File: src/rtl/felis_fetch_pkg.sv
// Shared types and constants for the instruction-fetch stage.
package felis_fetch_pkg;

  localparam int unsigned WORD_BITS = 32;

  typedef enum logic [1:0] {
    IDLE,
    LOOKUP,
    REQ,
    DONE
  } fetch_state_t;

endpackage

File: src/rtl/inst_cache_array.sv
// Direct-mapped, one-word-per-entry instruction cache storage.
// Only the valid bits are reset or flushed; tag/data are qualified by valid.
module inst_cache_array
  import felis_fetch_pkg::*;
#(
  parameter int unsigned INDEX_BITS = 4,
  parameter int unsigned TAG_BITS   = WORD_BITS - INDEX_BITS - 2
) (
  input  logic                  clk,
  input  logic                  rst,
  input  logic                  flush,
  input  logic [INDEX_BITS-1:0] rd_idx,
  output logic                  rd_valid,
  output logic [TAG_BITS-1:0]   rd_tag,
  output logic [WORD_BITS-1:0]  rd_data,
  input  logic                  we,
  input  logic [INDEX_BITS-1:0] wr_idx,
  input  logic [TAG_BITS-1:0]   wr_tag,
  input  logic [WORD_BITS-1:0]  wr_data
);

  localparam int unsigned Entries = 2 ** INDEX_BITS;

  logic [Entries-1:0]   valid_q, valid_d;
  logic [TAG_BITS-1:0]  tag_q  [Entries];
  logic [WORD_BITS-1:0] data_q [Entries];

  // Flush overrides a coincident fill.
  always_comb begin
    valid_d = valid_q;
    if (we) valid_d[wr_idx] = 1'b1;
    if (flush) valid_d = '0;
  end

  always_ff @(posedge clk or posedge rst) begin
    if (rst) valid_q <= '0;
    else     valid_q <= valid_d;
  end

  always_ff @(posedge clk) begin
    if (we) begin
      tag_q[wr_idx]  <= wr_tag;
      data_q[wr_idx] <= wr_data;
    end
  end

  assign rd_valid = valid_q[rd_idx];
  assign rd_tag   = tag_q[rd_idx];
  assign rd_data  = data_q[rd_idx];

endmodule

File: src/rtl/inst_fetcher.sv
// Instruction-fetch stage: cached lookup of pc, falling back to a valid/ready memory port.
module inst_fetcher
  import felis_fetch_pkg::*;
#(
  parameter int unsigned INDEX_BITS = 4
) (
  input  logic                 clk,
  input  logic                 reset,
  input  logic                 fetcher_reset,
  input  logic [WORD_BITS-1:0] pc,
  output logic [WORD_BITS-1:0] instruction,
  output logic                 fetcher_completed,
  input  logic                 cache_flush,
  output logic [WORD_BITS-1:0] inst_mem_out_addr,
  output logic                 inst_mem_out_valid,
  input  logic [WORD_BITS-1:0] inst_mem_out_data,
  input  logic                 inst_mem_out_ready,
  output logic [WORD_BITS-1:0] hit_count,
  output logic [WORD_BITS-1:0] miss_count
);

  localparam int unsigned TagBits = WORD_BITS - INDEX_BITS - 2;

  fetch_state_t         state_q, state_d;
  logic [WORD_BITS-3:0] word_addr_q, word_addr_d;
  logic [WORD_BITS-1:0] instruction_q, instruction_d;
  logic [WORD_BITS-1:0] hit_q, hit_d;
  logic [WORD_BITS-1:0] miss_q, miss_d;

  logic [INDEX_BITS-1:0] idx;
  logic [TagBits-1:0]    tag;
  logic                  c_valid;
  logic [TagBits-1:0]    c_tag;
  logic [WORD_BITS-1:0]  c_data;
  logic                  hit;
  logic                  fill;
  logic                  cache_we;
  logic                  unused_pc;

  assign unused_pc = ^pc[1:0];

  assign idx = word_addr_q[INDEX_BITS-1:0];
  assign tag = word_addr_q[WORD_BITS-3:INDEX_BITS];

  inst_cache_array #(
    .INDEX_BITS(INDEX_BITS),
    .TAG_BITS  (TagBits)
  ) u_cache (
    .clk     (clk),
    .rst     (reset),
    .flush   (cache_flush),
    .rd_idx  (idx),
    .rd_valid(c_valid),
    .rd_tag  (c_tag),
    .rd_data (c_data),
    .we      (cache_we),
    .wr_idx  (idx),
    .wr_tag  (tag),
    .wr_data (inst_mem_out_data)
  );

  assign hit = c_valid && (c_tag == tag) && !cache_flush;
  // An abort (fetcher_reset high) in the same cycle as ready discards the transfer.
  assign fill     = (state_q == REQ) && !fetcher_reset && inst_mem_out_ready;
  assign cache_we = fill && !cache_flush;

  always_comb begin
    state_d       = state_q;
    word_addr_d   = word_addr_q;
    instruction_d = instruction_q;
    hit_d         = hit_q;
    miss_d        = miss_q;
    if (fetcher_reset) begin
      state_d = IDLE;
    end else begin
      unique case (state_q)
        IDLE: begin
          state_d     = LOOKUP;
          word_addr_d = pc[WORD_BITS-1:2];
        end
        LOOKUP: begin
          if (hit) begin
            state_d       = DONE;
            instruction_d = c_data;
            hit_d         = hit_q + 32'd1;
          end else begin
            state_d = REQ;
          end
        end
        REQ: begin
          if (fill) begin
            state_d       = DONE;
            instruction_d = inst_mem_out_data;
            miss_d        = miss_q + 32'd1;
          end
        end
        DONE: state_d = DONE;
        default: state_d = IDLE;
      endcase
    end
  end

  always_ff @(posedge clk or posedge reset) begin
    if (reset) begin
      state_q       <= IDLE;
      word_addr_q   <= '0;
      instruction_q <= '0;
      hit_q         <= '0;
      miss_q        <= '0;
    end else begin
      state_q       <= state_d;
      word_addr_q   <= word_addr_d;
      instruction_q <= instruction_d;
      hit_q         <= hit_d;
      miss_q        <= miss_d;
    end
  end

  assign instruction        = instruction_q;
  assign inst_mem_out_addr  = {word_addr_q, 2'b00};
  assign inst_mem_out_valid = (state_q == REQ);
  assign fetcher_completed  = (state_q == DONE);
  assign hit_count          = hit_q;
  assign miss_count         = miss_q;

endmodule

File: config.mk
export PLATFORM = ihp-sg13g2
export DESIGN_NAME = inst_fetcher
export DESIGN_NICKNAME = d
export VERILOG_FILES = /design/src/rtl/felis_fetch_pkg.sv /design/src/rtl/inst_cache_array.sv /design/src/rtl/inst_fetcher.sv
export SDC_FILE = /design/constraint.sdc
export NUM_CORES = 1
export LEC_CHECK = 0
export BUFFER_PORTS_ARGS = -buffer_cell sg13g2_buf_1
export CAP_MARGIN = 20
export CORE_ASPECT_RATIO = 0.8
export CORE_MARGIN = 24
export CORE_UTILIZATION = 55
export CTS_CLUSTER_DIAMETER = 120
export DETAILED_ROUTE_END_ITERATION = 10
export PLACE_DENSITY = 0.78
export SLEW_MARGIN = 5
export SYNTH_ARGS = -nofsm -noshare
export SYNTH_HDL_FRONTEND = slang
export SYNTH_SLANG_ARGS = --single-unit
File: constraint.sdc
create_clock -name clk -period 3 [get_ports clk]
set_input_delay 0.3 -clock clk [delete_from_list [all_inputs] [get_ports clk]]
set_output_delay 0.3 -clock clk [all_outputs]
set_load 0.05 [all_outputs]
File: ihp-sg13g2_excerpts/config.mk
# Some lines of ihp-sg13g2/config.mk
# A value set with ?= is a default, which the design's own settings replace.
export DONT_USE_CELLS += \
sg13g2_lgcp_1 \
sg13g2_sighold \
sg13g2_slgcp_1 \
sg13g2_dfrbp_2
export MIN_ROUTING_LAYER    ?= Metal2
export MAX_ROUTING_LAYER    ?= Metal5
File: ihp-sg13g2_excerpts/tech.lef
# Some lines of ihp-sg13g2/lef/sg13g2_tech.lef
LAYER Metal1
  TYPE ROUTING ;
  DIRECTION HORIZONTAL ;
  PITCH 0.42 ;
  WIDTH 0.16 ;
END Metal1
LAYER Metal2
  TYPE ROUTING ;
  DIRECTION VERTICAL ;
  PITCH 0.48 ;
  WIDTH 0.20 ;
END Metal2
LAYER Metal3
  TYPE ROUTING ;
  DIRECTION HORIZONTAL ;
  PITCH 0.42 ;
  WIDTH 0.20 ;
END Metal3
LAYER Metal4
  TYPE ROUTING ;
  DIRECTION VERTICAL ;
  PITCH 0.48 ;
  WIDTH 0.20 ;
END Metal4
LAYER Metal5
  TYPE ROUTING ;
  DIRECTION HORIZONTAL ;
  PITCH 0.42 ;
  WIDTH 0.20 ;
END Metal5
# Some lines of ihp-sg13g2/lef/sg13g2_stdcell.lef
SITE CoreSite
  CLASS CORE ;
  SIZE 0.48 BY 3.78 ;
END CoreSite
File: ihp-sg13g2_excerpts/setRC.tcl
# Some lines of ihp-sg13g2/setRC.tcl
# Resistance in kohm and capacitance in pF, per um of wire. Final timing uses extracted values instead.
set_layer_rc -layer Metal2 -resistance 2.53519E-03 -capacitance 1.69121E-04
set_layer_rc -layer Metal3 -resistance 1.54329E-03 -capacitance 1.82832E-04
set_layer_rc -layer Metal4 -resistance 6.31424E-04 -capacitance 1.66454E-04
set_layer_rc -layer Metal5 -resistance 6.84051E-04 -capacitance 8.57431E-05
set_wire_rc -signal -resistance 2.07259E-03 -capacitance 1.73072E-04
set_wire_rc -clock -resistance 2.48603E-03 -capacitance 1.44812E-04
File: ihp-sg13g2_excerpts/cells.lib
/* Parts of the Liberty data used for synthesis and timing (excerpt, values as in the source). It
   holds, for a selection of cell families, the type with the most total area after synthesis of run
   1. It also covers part of the worst setup path after synthesis of run 1. Delay tables are given
   for some arcs of that path. Other cells, attributes and tables are omitted. */
/* ihp-sg13g2/lib/sg13g2_stdcell_typ_1p20V_25C.lib */
library (sg13g2_stdcell_typ_1p20V_25C) {
  delay_model : table_lookup;
  capacitive_load_unit (1,pf);
  leakage_power_unit : "1pW";
  time_unit : "1ns";
  voltage_unit : "1V";
  nom_temperature : 25;
  nom_voltage : 1.2;
  operating_conditions (sg13g2_stdcell_typ_1p20V_25C) {
    process : 1;
    temperature : 25;
    voltage : 1.2;
  }
  lu_table_template (TIMING_DELAY_7x7ds1) {
    variable_1 : input_net_transition;
    variable_2 : total_output_net_capacitance;
  }
  cell (sg13g2_buf_8) {
    area : 23.5872;
    pin (X) {
      direction : "output";
      function : "A";
      max_capacitance : 2.4;
      timing () {
        related_pin : "A";
        timing_sense : positive_unate;
        timing_type : combinational;
        cell_rise (TIMING_DELAY_7x7ds1) {
          index_1 ("0.0186, 0.0966, 0.174, 0.3294, 0.6408, 1.263, 2.5074");
          index_2 ("0.001, 0.1872, 0.312, 0.5184, 0.864, 1.44, 2.4");
          values ( \
            "0.0558704, 0.128711, 0.172578, 0.244419, 0.365035, 0.565099, 0.898737", \
            "0.0936785, 0.167695, 0.211413, 0.283443, 0.403843, 0.604508, 0.938082", \
            "0.118276, 0.194256, 0.23788, 0.309986, 0.430223, 0.630608, 0.964049", \
            "0.153844, 0.234287, 0.277558, 0.348997, 0.468887, 0.668695, 1.00243", \
            "0.202884, 0.292883, 0.335451, 0.406911, 0.526009, 0.725633, 1.05896", \
            "0.269509, 0.377137, 0.419155, 0.489546, 0.608051, 0.806617, 1.13888", \
            "0.359444, 0.487487, 0.536873, 0.606497, 0.725066, 0.923544, 1.25452" \
          );
        }
      }
    }
    pin (A) {
      direction : "input";
      capacitance : 0.00856578;
    }
  }
  cell (sg13g2_dfrbpq_1) {
    area : 48.9888;
    cell_leakage_power : 510.516;
    pin (Q) {
      direction : "output";
      function : "IQ";
      max_capacitance : 0.3;
    }
    pin (CLK) {
      direction : "input";
      capacitance : 0.00276968;
    }
    pin (D) {
      direction : "input";
      capacitance : 0.00141962;
    }
    pin (RESET_B) {
      direction : "input";
      capacitance : 0.00508666;
    }
    ff (IQ,IQN) {
      clear : "RESET_B'";
      clocked_on : "CLK";
      next_state : "D";
    }
  }
  cell (sg13g2_mux2_1) {
    area : 18.144;
    cell_leakage_power : 246.339;
    pin (X) {
      direction : "output";
      function : "(!S*A0)+(S*A1)";
      max_capacitance : 0.3;
    }
    pin (A0) {
      direction : "input";
      capacitance : 0.00278055;
    }
    pin (A1) {
      direction : "input";
      capacitance : 0.00288461;
    }
    pin (S) {
      direction : "input";
      capacitance : 0.00505031;
    }
  }
  cell (sg13g2_nand2_1) {
    area : 7.2576;
    cell_leakage_power : 81.2456;
    pin (Y) {
      direction : "output";
      function : "!(A*B)";
      max_capacitance : 0.3;
    }
    pin (A) {
      direction : "input";
      capacitance : 0.00288593;
    }
    pin (B) {
      direction : "input";
      capacitance : 0.00297812;
    }
  }
  cell (sg13g2_nor4_1) {
    area : 10.8864;
    pin (Y) {
      direction : "output";
      function : "!(A+B+C+D)";
      max_capacitance : 0.3;
      timing () {
        related_pin : "C";
        timing_sense : negative_unate;
        timing_type : combinational;
        cell_rise (TIMING_DELAY_7x7ds1) {
          index_1 ("0.0186, 0.0966, 0.174, 0.3294, 0.6408, 1.263, 2.5074");
          index_2 ("0.001, 0.0234, 0.039, 0.0648, 0.108, 0.18, 0.3");
          values ( \
            "0.0976314, 0.364548, 0.54786, 0.850522, 1.35733, 2.20188, 3.60953", \
            "0.121566, 0.390387, 0.574334, 0.877756, 1.38513, 2.22972, 3.63807", \
            "0.138547, 0.414868, 0.598958, 0.902999, 1.41077, 2.25563, 3.66303", \
            "0.163263, 0.464243, 0.65016, 0.954189, 1.46602, 2.3075, 3.71508", \
            "0.196513, 0.553397, 0.750414, 1.06015, 1.56927, 2.41505, 3.82401", \
            "0.248166, 0.692321, 0.918785, 1.25439, 1.78005, 2.62844, 4.03674", \
            "0.331906, 0.897811, 1.17703, 1.5711, 2.1554, 3.04668, 4.46944" \
          );
        }
      }
    }
    pin (A) {
      direction : "input";
      capacitance : 0.00298675;
    }
    pin (B) {
      direction : "input";
      capacitance : 0.003003;
    }
    pin (C) {
      direction : "input";
      capacitance : 0.00297233;
    }
    pin (D) {
      direction : "input";
      capacitance : 0.00283259;
    }
  }
  cell (sg13g2_o21ai_1) {
    area : 9.072;
    cell_leakage_power : 126.64;
    pin (Y) {
      direction : "output";
      function : "!((A1+A2)*B1)";
      max_capacitance : 0.3;
    }
    pin (A1) {
      direction : "input";
      capacitance : 0.00337155;
    }
    pin (A2) {
      direction : "input";
      capacitance : 0.0033406;
    }
    pin (B1) {
      direction : "input";
      capacitance : 0.00320963;
    }
  }
}
; After elaboration in Yosys (flattened, before gate mapping)
; Memories as Yosys holds them, arrays and structs flattened.
; Index checks and enable logic that the tools add are counted.
[word_totals]
elab_cells = 51
mem_count = 2
ramBits = 928
regBits = 144
[classes]
n_lt_le_gt_ge = 2
bitwise = 2
muxes = 15
eq_ne = 7
reduce_logical = 15
addsub = 2
[mem_list]
columns = memory, words, word_bits, read_ports, rd_ports_with_merged_regs, wr, line
row1 = u_cache.data_q, 16, 32, 1, 0, 1, inst_cache_array.sv:26  ; logic [WORD_BITS-1:0] data_q [Entries];
row2 = u_cache.tag_q, 16, 26, 1, 0, 1, inst_cache_array.sv:25  ; logic [TAG_BITS-1:0] tag_q [Entries];
[op_table]
columns = cell, count
row1 = "32-bit by 1-bit adder with 32-bit output, second input constant", 2
row2 = 32-bit two-way mux, 2
row3 = 32-bit case mux with 2 select lines, 1
row4 = 16-bit two-way mux, 2
row5 = 26-bit equality test, 1
row6 = 16-bit bitwise OR, 1
row7 = 2-bit case mux with 4 select lines, 1
row8 = 1-bit logical AND, 6
row9 = 3-bit AND reduction, 2
row10 = "4-bit by 5-bit < comparator with 1-bit output, second input constant", 1
row11 = 1-bit two-way mux, 5
row12 = 1-bit binary-select mux with 4-bit select, 1
row13 = 1-bit demux with 4-bit select, 1
row14 = "2-bit equality test, second input constant", 2
row15 = "4-bit by 1-bit greater-or-equal comparator with 1-bit output, second input constant", 1
row16 = 2-bit two-way mux, 2
row17 = 4-bit AND reduction, 1
row18 = 2-bit nonzero test, 2
row19 = "3-bit by 2-bit != test with 1-bit output, second input constant", 1
row20 = "2-bit by 1-bit equality test with 1-bit output, second input constant", 1
row21 = 1-bit logical NOT, 2
row22 = 2-bit logical NOT, 1
row23 = "2-bit by 1-bit != test with 1-bit output, second input constant", 1
row24 = "2-bit != test, second input constant", 1
row25 = other kinds (2), 2

; Logic depth before layout (Yosys ltp)
; Gate-level depths: netlist of run 1.
[logic_depth]
ltp_word = 7
ltp_mapped = 18
depth_no_buf = 10

; Cells and area by module
; From an unflattened synthesis of run 1, not the netlist that was laid out.
[unflattened]
cells_unflattened = 3154
area_unflattened_um2 = 90583.0
[modules_own_cells]
columns = module, cells_per_inst, instances, seq_area_each_um2, area_each_um2
row1 = inst_cache_array, 2685, 1, 46245.4, 79776.5
row2 = inst_fetcher, 469, 1, 6270.6, 10806.5

; Worst setup path after synthesis of run 1
; No wires, ideal clock.
[synth_path]
kind = reg-to-reg
start = reg word_addr_q[0]
end = reg hit_q[31], in the netlist hit_count[31]
t_arrival_ns = 2.175
setup_time_ns = 0.129
n_path_buf = 4
stages_incl_launch_ff = 15
setup_slack_ns = 0.696
t_required_ns = 2.871
cell_sequence = dfrbpq_1 > buf_8 > buf_4 > mux4_1 > mux2_1 > and3_1 > nor4_1 > and2_1 > and4_1 > and4_1 > buf_2 > buf_4 > and4_1 > and4_1 > xor2_1
[synth_via]
elab_chain_len = 5
word_cells_on_any_way = 7
[synth_lines]
columns = element, line
row1 = start: declaration, inst_fetcher.sv:25  ; logic [WORD_BITS-3:0] word_addr_q, word_addr_d;
row2 = start signal: assignment, inst_fetcher.sv:112  ; word_addr_q <= word_addr_d;
row3 = memory 16 x 26 bit or 1-bit binary-select mux with 4-bit select (tied branches), --
row4 = 26-bit equality test or 1-bit two-way mux (tied branches), "inst_fetcher.sv:62, inst_cache_array.sv:47"
row5 = 1-bit logical AND * (2 in series), inst_fetcher.sv:62  ; assign hit = c_valid && (c_tag == tag) && !cache_flush;
row6 = 3-bit AND reduction (no source line) *, --
row7 = end signal: assignment, inst_fetcher.sv:114  ; hit_q <= hit_d;
row8 = end: declaration, inst_fetcher.sv:27  ; logic [WORD_BITS-1:0] hit_q, hit_d;
; Every way passes the cells marked *; elsewhere a longest branch is shown, timed or not. The select of a mux whose other input is x is not followed.
; A chain may end at the register's enable or synchronous reset.

; Worst setup path after layout of run 1
[layout_path]
start = reg word_addr_q[0]
end = reg instruction_q[25], in the netlist instruction[25]
[layout_via]
elab_chain_len = 6
word_cells_on_any_way = 11
[layout_lines]
columns = element, line
row1 = memory 16 x 26 bit or 1-bit binary-select mux with 4-bit select (tied branches), --
row2 = 26-bit equality test or 1-bit two-way mux (tied branches), "inst_fetcher.sv:62, inst_cache_array.sv:47"
row3 = 1-bit logical AND (2 in series), inst_fetcher.sv:62
row4 = 2-bit != test (no source line), --
row5 = 4-bit AND reduction (no source line), --
row6 = end signal: assignment, inst_fetcher.sv:113  ; instruction_q <= instruction_d;
row7 = end: declaration, inst_fetcher.sv:26  ; logic [WORD_BITS-1:0] instruction_q, instruction_d;
; Parallel ways exist; a longest one is shown, timed or not. The select of a mux whose other input is x is not followed.

; The excerpt's cells in the synthesized netlist of run 1
[synth_cells_by_type]
columns = lib_cell, count, area_um2
row1 = dfrbpq_1, 1072, 52516.0
row2 = mux2_1, 783, 14206.8
row3 = o21ai_1, 361, 3275.0
row4 = nand2_1, 395, 2866.8
row5 = buf_8, 24, 566.1
row6 = nor4_1, 12, 130.6
row7 = other types (31), 986, 16298.3
row8 = total, 3633, 89859.5

; Worst setup path after synthesis of run 1, arc by arc
; No wires, ideal clock.
[synth_path_start]
kind = reg-to-reg
launch_clk_at_ns = 0.0000
[synth_path_arcs]
columns = lib_cell, pins, edge_in_out, input_transition_ns, fanout, output_load_pF, arc_delay_ns, out_arrival_ns
row1 = dfrbpq_1, CLK -> Q, rise -> rise, 0.0000, 2, 0.0587, 0.3107, 0.3107
row2 = buf_8, A -> X, rise -> rise, 0.2446, 6, 0.0270, 0.1453, 0.4560
row3 = buf_4, A -> X, rise -> rise, 0.0372, 10, 0.0983, 0.1600, 0.6161
row4 = mux4_1, S0 -> X, rise -> fall, 0.1118, 2, 0.0050, 0.2536, 0.8697
row5 = mux2_1, A0 -> X, fall -> fall, 0.0449, 1, 0.0025, 0.1128, 0.9824
row6 = and3_1, C -> X, fall -> fall, 0.0344, 1, 0.0030, 0.0820, 1.0645
row7 = nor4_1, C -> Y, fall -> rise, 0.0228, 1, 0.0025, 0.1173, 1.1818
row8 = and2_1, A -> X, rise -> rise, 0.1082, 1, 0.0025, 0.1064, 1.2883
row9 = and4_1, B -> X, rise -> rise, 0.0276, 2, 0.0057, 0.1484, 1.4366
row10 = and4_1, C -> X, rise -> rise, 0.0494, 1, 0.0027, 0.1530, 1.5897
row11 = buf_2, A -> X, rise -> rise, 0.0384, 2, 0.0068, 0.0745, 1.6641
row12 = buf_4, A -> X, rise -> rise, 0.0270, 10, 0.0314, 0.1003, 1.7644
row13 = and4_1, A -> X, rise -> rise, 0.0483, 2, 0.0078, 0.1504, 1.9148
row14 = and4_1, D -> X, rise -> rise, 0.0587, 1, 0.0052, 0.1697, 2.0844
row15 = xor2_1, B -> X, rise -> rise, 0.0527, 1, 0.0014, 0.0909, 2.1754
[synth_capture]
t_arrival_ns = 2.1754
t_required_ns = 2.8711
setup_slack_ns = 0.6957

==> results.md, run 1 <==
- Antenna Nets Post-Route: 0
- Sum of negative setup slack: 0 ps
- Die Ht: 409.5 µm
- Post-layout util: 67.06%
- Main flop type after synthesis: dfrbpq_1
- WP buf/inv: 5
- Yosys cell types: 37
- Crit-path max cell delay: 330 ps
- Slowest cell on the critical path: inv_1
- Final hold slack: 59.32 ps
- Gpl congestion: 0.5199
- CP top delay family: buffers and inverters
- Pins Over Slew Limit: 0
- Hold WC Path Type: input port to flop
- Reg2reg path depth: 13
- Inserted Diodes: 0
- IO Count: 199
- Crit-path max FO: 8
- Critical path type: flop to flop
- Critical path launch point type: flop
- Post-synthesis sequential area ratio: 58.44%
- Clock Latency Late Sink: 420 ps
- Fin crit period: 2879 ps
- R2R setup slack: 120 ps
- Peak VDD IR: 12.01 mV
- First-pass GRT wire length: 256,800 µm
- Mapped Area: 89,860 µm²
- Total gr overflow: 0
- Num tapcells: 0
- Root Buffer: buf_16
- Post-CTS Setup Inserts: 0
- Initial antenna violation count: 1
- Non-filler cells, final: 5,098
- Least-Margin Pin Slew: 522.6 ps
- # hold bufs at CTS: 18
- Crit. End Element: flop
- H-Tree Depth: 5
- Hpwl dp: 127,900 µm
- Sequential cell area: 52,520 µm²
- Placement Cell Area: 98,750 µm²
- # clock sinks: 1,072
- Die area: 204,700 µm²
- Fmax: 347.4 MHz
- Origin of the worst setup path: word_addr_q[0]
- Cell breakdown of the critical path: inv_1, buf_8, buf_1, nand4_1, nand4_1, a221oi_1, and4_1, and3_1, and4_1, a21oi_1, buf_8, buf_1, mux2_1
- Mapped Cells: 3,633
- Max-cap violations: 0
- Total vias in the final route: 31.40k
- Ratio of cells with drive above 1 in the final layout: 5.571%
- Drt wl/cell: 33.78 µm
- Critical path arrival: 3170 ps
- Yosys top cell area share: 58.44%
- DRT iter0 DRCs: 1,464
- Pwr dens: 370.9 nW/µm²
- DRT Wirelength: 172,200 µm
- Nets: 5,163
- Cts bufs inserted: 183
- CTS tree: done
- Multi-input logic area: 33,430 µm²
- Worst reg2reg path startpoint: word_addr_q[0]
- Vias in the first global route: 33.44k
- Fillers: 6,755
- Max Clock Skew: 16.41 ps
- Synth area leader: dfrbpq_1
- P&R area growth vs syn: 19.77%
- Site Rows: 94
- Starting Density: 55.99%
- RSZ-0062 raised after global routing: false
- # DRC: 0
- Synthesized flop and latch total: 1,072
- WP depth: 13
- Final Hold Fails: 0
- Core area: 160,500 µm²
- CP required: 3290 ps
- Crit path capture: instruction[25]
- Cells after DPL: 4,891
- Post_cts resized: 0
- Synth Warn #: 1
- Status: finished with violations
- Max Buffers Root-to-Sink: 4
- Syn Area/Cell: 24.73 µm²
- Vias/cell: 6.160
- Max-slew headroom: 79.16%
- Final setup fails: 0
- Post-route cell area: 107,600 µm²
- Tcrit/Tclk final: 95.96%
- Drt pass-1 iters: 5
- Ranking of synthesized cells by area: dfrbpq_1 58%, mux2_1 16%, mux4_1 11%, o21ai_1 3.6%, nand2_1 3.2%
- Largest net degree at the start of global routing: 17
- Leak: 4.113 µW
- RR Endpoint: instruction[25]
- Pins over their fanout limit: 1
- Die W: 499.9 µm
- IO buf count: 194
- Failing checks: max-fanout violations
- Clk slew on worst S/H paths: 20 ps
- GRT Util Overall: 10.67%
## worst min path at each step
| stage | startpoint | cells past startpoint | end |
|---|---|---|---|
| 2_1_floorplan | u_cache.tag_q[13][12] | 2 | u_cache.tag_q[13][12] |
| 3_3_place_gp | hit_count[31] | 1 | hit_count[31] |
| 3_5_place_dp | hit_count[31] | 1 | hit_count[31] |
| 4_1_cts | pc[19] | 3 | word_addr_q[17] |
| 5_1_grt | pc[9] | 2 | word_addr_q[7] |
| 6_report | pc[19] | 3 | word_addr_q[17] |
## tightest hold or removal path, stage by stage
cell and delay (ps):
buf_1 50, nand2_1 30, o21ai_1 40
## power breakdown
group / internal (µW) / total (µW) / switching, µW
logic: 2590 / 4910 / 2320
clock network: 9160 / 13600 / 4410
registers: 21000 / 21400 / 472
## cells by family (layout without fill, tap and decap cells)
logic type | count (synthesis) | count (layout) | share of synthesized area, %
AO/OA/AOI/OAI | 401 | 401 | 4.145
buffers and inverters | 453 | 990 | 4.339
multiplexers | 1034 | 1034 | 26.45
XOR/XNOR | 79 | 79 | 1.276
flip-flops | 1072 | 1072 | 58.44
other | 2 | 930 | 0.01615
AND/OR/NAND/NOR | 592 | 592 | 5.329
## cell usage after synthesis, types with 14 or more instances
cell type	count
inv_1	56
mux4_1	251
buf_1	261
buf_4	22
nand3_1	34
a21oi_1	14
mux2_1	783
dfrbpq_1	1072
nor2_1	33
buf_8	24
nand4_1	15
buf_2	89
o21ai_1	361
xor2_1	25
nand2_1	395
xnor2_1	54
and2_1	16
nand2b_1	15
nor3_1	25
## registers in the layout, indices dropped and copies added, names as in the netlist
signal / cells
u_cache.tag_q: 416
state_q: 2
instruction: 32
u_cache.valid_q: 16
u_cache.data_q: 512
hit_count: 32
miss_count: 32
word_addr_q: 30
## cell type report
type | instances | share of cell area [%]
Multi-Input combinational cell | 2106 | 31.06
Timing Repair Buffer | 744 | 5.612
Sequential cell | 1072 | 48.80
Clock buffer | 189 | 7.966
Tie cell | 930 | 6.272
Inverter | 57 | 0.2900
## stage by stage
| stage | power, µW | setup slack [ps] |
|---|---|---|
| 2_1_floorplan | 25310 | 36.14 |
| 3_3_place_gp | 26330 | 159.3 |
| 3_5_place_dp | 26410 | 119.9 |
| 4_1_cts | 39910 | 142.1 |
| 5_1_grt | 40830 | 3.439 |
| 6_report | 39910 | 121.1 |
## cells in the final DEF (no fill, tap or decap), types with 33 or more instances in the layout
cell type	synthesis	routed
dfrbpq_1	1072	1072
tiehi	1	928
mux2_1	783	783
buf_1	261	639
nand2_1	395	395
o21ai_1	361	361
mux4_1	251	251
buf_16	0	189
inv_1	56	56
xnor2_1	54	54
buf_2	89	50
nand3_1	34	34
nor2_1	33	33
## layer usage
metal | global-route usage (%) | up-vias | routed length, µm | share of wire [%]
Metal5 | 0 | - | 40 | 0.023
Metal4 | 0.06934 | 8 | 3697 | 2.1
Metal3 | 18.21 | 545 | 80250 | 47
Metal2 | 25.04 | 14770 | 88240 | 51
Metal1 | - | 16080 | - | -
(Power assumes the default switching activity.)
==> run 2, diff against run 1 <==
Settings changed: PLACE_DENSITY 0.78 to 0.86.
==> results.md, run 2 (synthesis results as in run 1) <==
- Fmax: 350.5 MHz
- Total gr overflow: 0
- Final Hold Fails: 0
- Num tapcells: 0
- Crit. End Element: flop
- Failing checks: max-fanout violations
- Max Clock Skew: 14.72 ps
- Psw: 7280 µW
- Metal3 WL post-DR: 78,030 µm
- CP top delay family: simple AND/OR/NAND/NOR gates
- Switching share of total power: 18.21%
- Ratio of cells with drive above 1 in the final layout: 5.984%
- Final setup fails: 0
- Commonest non-fill, non-tap cell in the layout: dfrbpq_1
- Die Ht: 409.5 µm
- Metal4 wire length: 6575 µm
- IO buf count: 194
- Post-CTS Setup Inserts: 0
- Biggest register: u_cache.data_q
- Crit-path max FO: 8
- Drt wl/cell: 35.13 µm
- CP required: 3280 ps
- IO Count: 199
- Final worst setup slack: 146.7 ps
- CTS tree: done
- Root Buffer: buf_16
- Largest register FFs: 512
- Critical path arrival: 3130 ps
- Antenna Nets Post-Route: 0
- Tcrit/Tclk final: 95.11%
- Combinational Power Share: 12.4%
- P&R area growth vs syn: 19.86%
- Top Registers: u_cache.data_q: 512 flops, u_cache.tag_q: 416 flops
- DRT Wirelength: 179,700 µm
- Sequential cell area: 52,520 µm²
- Vias in the first global route: 33.98k
- Clk slew on worst S/H paths: 20 ps
- Cts bufs inserted: 183
- H-Tree Depth: 5
- Design Power: 39,980 µW
- Die W: 499.9 µm
- Max-slew headroom: 75.56%
- Clock power frac: 34.0%
- Hold WC Path Type: input port to flop
- Cell breakdown of the critical path: buf_8, buf_4, mux4_1, mux2_1, and2_1, nor3_2, a22oi_1, a221oi_1, and4_1, buf_8, buf_2, nand3_1, nor2_1, xor2_1
- Nets: 5,179
- Starting Density: 55.99%
- Max Buffers Root-to-Sink: 4
- Leak: 4.178 µW
- WL Metal2: 94,950 µm
- Pwr dens: 371.2 nW/µm²
- P_int: 32,700 µW
- Slowest cell on the critical path: dfrbpq_1
- Drt pass-1 iters: 5
- Pins over their fanout limit: 1
- Seq pwr share: 53.6%
- Vias/cell: 6.367
- Total vias in the final route: 32.56k
- Non-filler cells, final: 5,114
- Cell repeated most along the worst path: buf_8
- Fin crit period: 2853 ps
- # clock sinks: 1,072
- First-pass GRT wire length: 268,900 µm
- Clock Latency Late Sink: 410 ps
- Multi-input logic area: 33,440 µm²
- RSZ-0062 raised after global routing: false
- Max-cap violations: 0
- Pins Over Slew Limit: 0
- WP buf/inv: 4
- Peak VDD IR: 74.61 mV
- Gpl congestion: 0.5294
- Commonest non-fill, non-tap cells in the layout: 1,071 x dfrbpq_1, 928 x tiehi, 783 x mux2_1
- Least-Margin Pin Slew: 612.9 ps
- Hpwl dp: 129,500 µm
- Status: finished with violations
- Die area: 204,700 µm²
- Critical path type: flop to flop
- Fillers: 6,425
- Crit-path max cell delay: 290 ps
- Core area: 160,500 µm²
- Initial antenna violation count: 0
- Cells after DPL: 4,916
- Largest net degree at the start of global routing: 17
- Site Rows: 94
- Critical path launch point type: flop
- Final hold slack: 64.76 ps
- Inserted Diodes: 0
- Setup slack at placement: -25.02 ps
- # DRC: 0
- GRT Util Overall: 11.13%
- DRT iter0 DRCs: 1,963
run 2: cell type report:
type	count	share of cell area [%]
multi-input combinational	2106	31.04
clock buffer	189	7.960
inverter	57	0.2897
timing repair buffer	760	5.680
tie	930	6.267
sequential	1072	48.76
run 2: timing repair:
action | 4_1_cts | 5_1_grt
endpoints found under the setup margin | 12 | 36
hold buffers | 9 | 0
hold endpoints to repair | 9 | 0
resized for setup | 1 | 5
run 2: worst paths after layout:
kind	from	endpoint	slack (ps)	depth (start not counted)
min	pc[20]	word_addr_q[18]	60	3
min reg2reg	miss_count[31]	miss_count[31]	270	1
max	word_addr_q[1]	hit_count[25]	150	14
max reg2reg	word_addr_q[1]	hit_count[25]	150	14
max in group asynchronous	reset	instruction[4]	1890	5
min in group asynchronous	reset	miss_count[5]	320	2
run 2: power groups by stage:
stage	registers [µW]	logic, µW	clock network [µW]
6_report	21400	4940	13600
5_1_grt	21500	5210	14100
4_1_cts	21400	4880	13600
3_5_place_dp	21600	4820	0
3_3_place_gp	21500	4750	0
2_1_floorplan	21700	3590	0
run 2: per-layer routing:
metal   up-vias  share of wire [%]  GRT usage (%)
Metal1    16120                  -              -
Metal2    15490                 53          27.78
Metal3      943                 43          17.46
Metal4       16                3.7         0.3569
Metal5        -              0.058              0
run 2: per-stage QoR:
| stage | cell area (µm²) | utilization, % | TNS, ps |
|---|---|---|---|
| 6_report | 107700 | 67.11 | 0 |
| 5_1_grt | 107700 | 67.11 | 0 |
| 4_1_cts | 107700 | 67.10 | 0 |
| 3_5_place_dp | 98960 | 61.66 | -100.8 |
| 3_3_place_gp | 98960 | 61.66 | -119.4 |
| 2_1_floorplan | 96600 | - | 0 |
run 2: tightest hold or removal path: stages:
cell and delay [ps]:
buf_1 50, nand2_1 40, o21ai_1 40
==> run 3, diff against run 2 <==
Settings changed: ABC_AREA set to 1, CORE_UTILIZATION 55 to 54, CTS_CLUSTER_DIAMETER 120 to 200, SLEW_MARGIN 5 to 40.
==> results.md, run 3 <==
- Inserted Diodes: 0
- Metal4 wire length: 18,320 µm
- Drt wl/cell: 31.29 µm
- Hpwl dp: 145,600 µm
- Main flop type after synthesis: dfrbpq_1
- Vias in the first global route: 41.30k
- Max-cap violations: 0
- Site Rows: 93
- Die W: 492.7 µm
- Yosys cell types: 33
- Final Hold Fails: 0
- Synthesized flop and latch total: 1,072
- IO buf count: 194
- Pins over their fanout limit: 1
- Failing checks: max-fanout violations
- Total vias in the final route: 43.12k
- Critical path launch point type: flop
- Antenna Nets Post-Route: 0
- Initial antenna violation count: 2
- Worst reg2reg path startpoint: word_addr_q[1]
- Synth area leader: dfrbpq_1
- Max Buffers Root-to-Sink: 4
- Die Ht: 403.8 µm
- Status: finished with violations
- GRT Util Overall: 12.79%
- Post-synthesis sequential area ratio: 61.48%
- Metal3 WL post-DR: 86,310 µm
- Fin crit period: 2837 ps
- Simple-gate share of the synthesized area: 13.09%
- Crit-path max FO: 8
- Pins Over Slew Limit: 0
- CP required: 3270 ps
- Post-layout util: 67.35%
- R2R setup slack: 160 ps
- Post-route cell area: 105,200 µm²
- Yosys top cell area share: 61.48%
- Tcrit/Tclk final: 94.56%
- Biggest register: u_cache.data_q
- Origin of the worst setup path: word_addr_q[1]
- Largest register FFs: 512
- Top cells by count, synth: 1,193 x nand2_1, 1,072 x dfrbpq_1, 965 x o21ai_1
- Critical path arrival: 3110 ps
- Placement Cell Area: 96,290 µm²
- Synth Warn #: 1
- Total gr overflow: 0
- Nets: 6,625
- Crit. End Element: flop
- Drt pass-1 iters: 5
- Ratio of cells with drive above 1 in the final layout: 5.213%
- RR Endpoint: instruction[1]
- H-Tree Depth: 5
- Most common cell in the netlist: nand2_1
- Xor/xnor share of the synthesized area: 1.054%
- Crit path capture: instruction[1]
- Final setup fails: 0
- Clock Latency Late Sink: 420 ps
- Mux contribution to synthesized area: 0.02124%
- Ranking of synthesized cells by area: dfrbpq_1 61%, o21ai_1 10%, nand2_1 10%, a22oi_1 6.8%, buf_1 3.1%
- Starting Density: 54.68%
- Least-Margin Pin Slew: 578.4 ps
- CTS tree: done
- Max Clock Skew: 22.92 ps
- Root Buffer: buf_16
- Mapped Cells: 4,904
- Critical path type: flop to flop
- Vias/cell: 6.573
- First-pass GRT wire length: 306,800 µm
- Largest net degree at the start of global routing: 17
- Pwr dens: 372.1 nW/µm²
- Commonest non-fill, non-tap cell in the layout: nand2_1
- Cts bufs inserted: 183
- Clk slew on worst S/H paths: 20 ps
- Core area: 156,300 µm²
- Gpl congestion: 0.4994
- # clock sinks: 1,072
- Mapped Area: 85,440 µm²
- Post-synthesis compound-gate area fraction: 19.30%
- DRT Wirelength: 205,200 µm
- WL Metal2: 100,400 µm
- DRT iter0 DRCs: 3,706
- Reg2reg path depth: 23
- Setup slack at placement: -144.7 ps
- Final worst setup slack: 163.2 ps
- # DRC: 0
- IO Count: 199
- Top Registers: u_cache.data_q: 512 flops, u_cache.tag_q: 416 flops
- Hold WC Path Type: input port to flop
- Largest family of logic cells by synthesized area: compound AO/OA/AOI/OAI gates
- Die area: 198,900 µm²
- Fmax: 352.5 MHz
- Max-slew headroom: 76.93%
- P&R area growth vs syn: 23.18%
- Leak: 3.975 µW
- Syn Area/Cell: 17.42 µm²
- Num tapcells: 0
- Peak VDD IR: 15.63 mV
- Commonest non-fill, non-tap cells in the layout: 1,190 x nand2_1, 1,070 x dfrbpq_1, 965 x o21ai_1
==> run 3: cell count changes after synthesis, moves of 53 or more <==
cell     change
mux2_1     -782
nor2_1      +67
a21oi_1    +194
o21ai_1    +604
buf_1      +103
nand2_1    +798
inv_1       +65
mux4_1     -251
nand3_1     +53
a22oi_1    +526
==> run 3: critical path: stages, from the launching register on <==
cell and delay (ps):
dfrbpq_2 220, inv_1 80, nor2_2 170, buf_8 150
buf_8 90, buf_8 90, buf_1 180, buf_1 140
a22oi_1 60, nand2_1 60, a22oi_1 120, nand3_1 70
nand2b_1 90, nor2_1 70, nand3_1 140, nor2_2 170
nand3_1 130, o21ai_1 90, buf_8 120, nand2_1 100
buf_2 130, buf_2 100, nand2_1 50, nand2_1 60
==> run 3: repair_timing <==
action	CTS	global route
endpoints found under the setup margin	32	32
hold buffers	16	0
resized for setup	5	22
endpoints found under the hold margin	16	0
pin swaps	0	5
setup buffers	0	4
==> run 3: worst min-delay path by stage <==
stage	start	cells after the start	end
6_report	pc[17]	3	word_addr_q[15]
5_1_grt	pc[30]	3	word_addr_q[28]
4_1_cts	pc[11]	3	word_addr_q[9]
3_5_place_dp	instruction[28]	2	instruction[28]
3_3_place_gp	instruction[14]	2	instruction[14]
2_1_floorplan	u_cache.data_q[10][0]	2	u_cache.data_q[10][0]
==> run 3: layer usage <==
layer   up-vias  global-route usage [%]  part of all wire, %
Metal5        -                       0                 0.11
Metal4       23                   1.170                  8.9
Metal3     2640                   19.41                   42
Metal2    20240                   31.85                   49
Metal1    20220                       -                    -
==> run 3: cell families (layout without fill, tap and decap cells) <==
group,Yosys count,count (layout)
AOI/OAI and AO/OA,1712,1712
other,2,930
muxes,1,1
buffers and inverters,578,1306
and+or+nand+nor,1477,1477
xor gates and xnor gates,62,62
DFF,1072,1072
==> run 3: layout make-up <==
cell class,instances,area [µm²]
clock buffers,189,8573
fillers,6618,51010
inverters,123,682.2
multi-input cells,3252,28640
flip-flops and latches,1072,52520
tie cells,930,6750
repair buffers,994,8078
==> run 3: stage by stage <==
step                hold WS, ps  setup TNS [ps]  instances  total power (µW)
floorplan                 268.2               0       5832             23930
global placement          275.1               0       6350             25250
detailed placement        276.7           -1868       6351             25420
CTS                      0.1088               0       6556             38940
global route              2.502          -36.93       6560             40000
finish                    79.49               0       6560             39160
==> run 3: power breakdown <==
part           internal [µW]  switching, µW
Clock                   9160           4470
Combinational           1020           2790
Sequential             21200            549
Total                  31300           7810
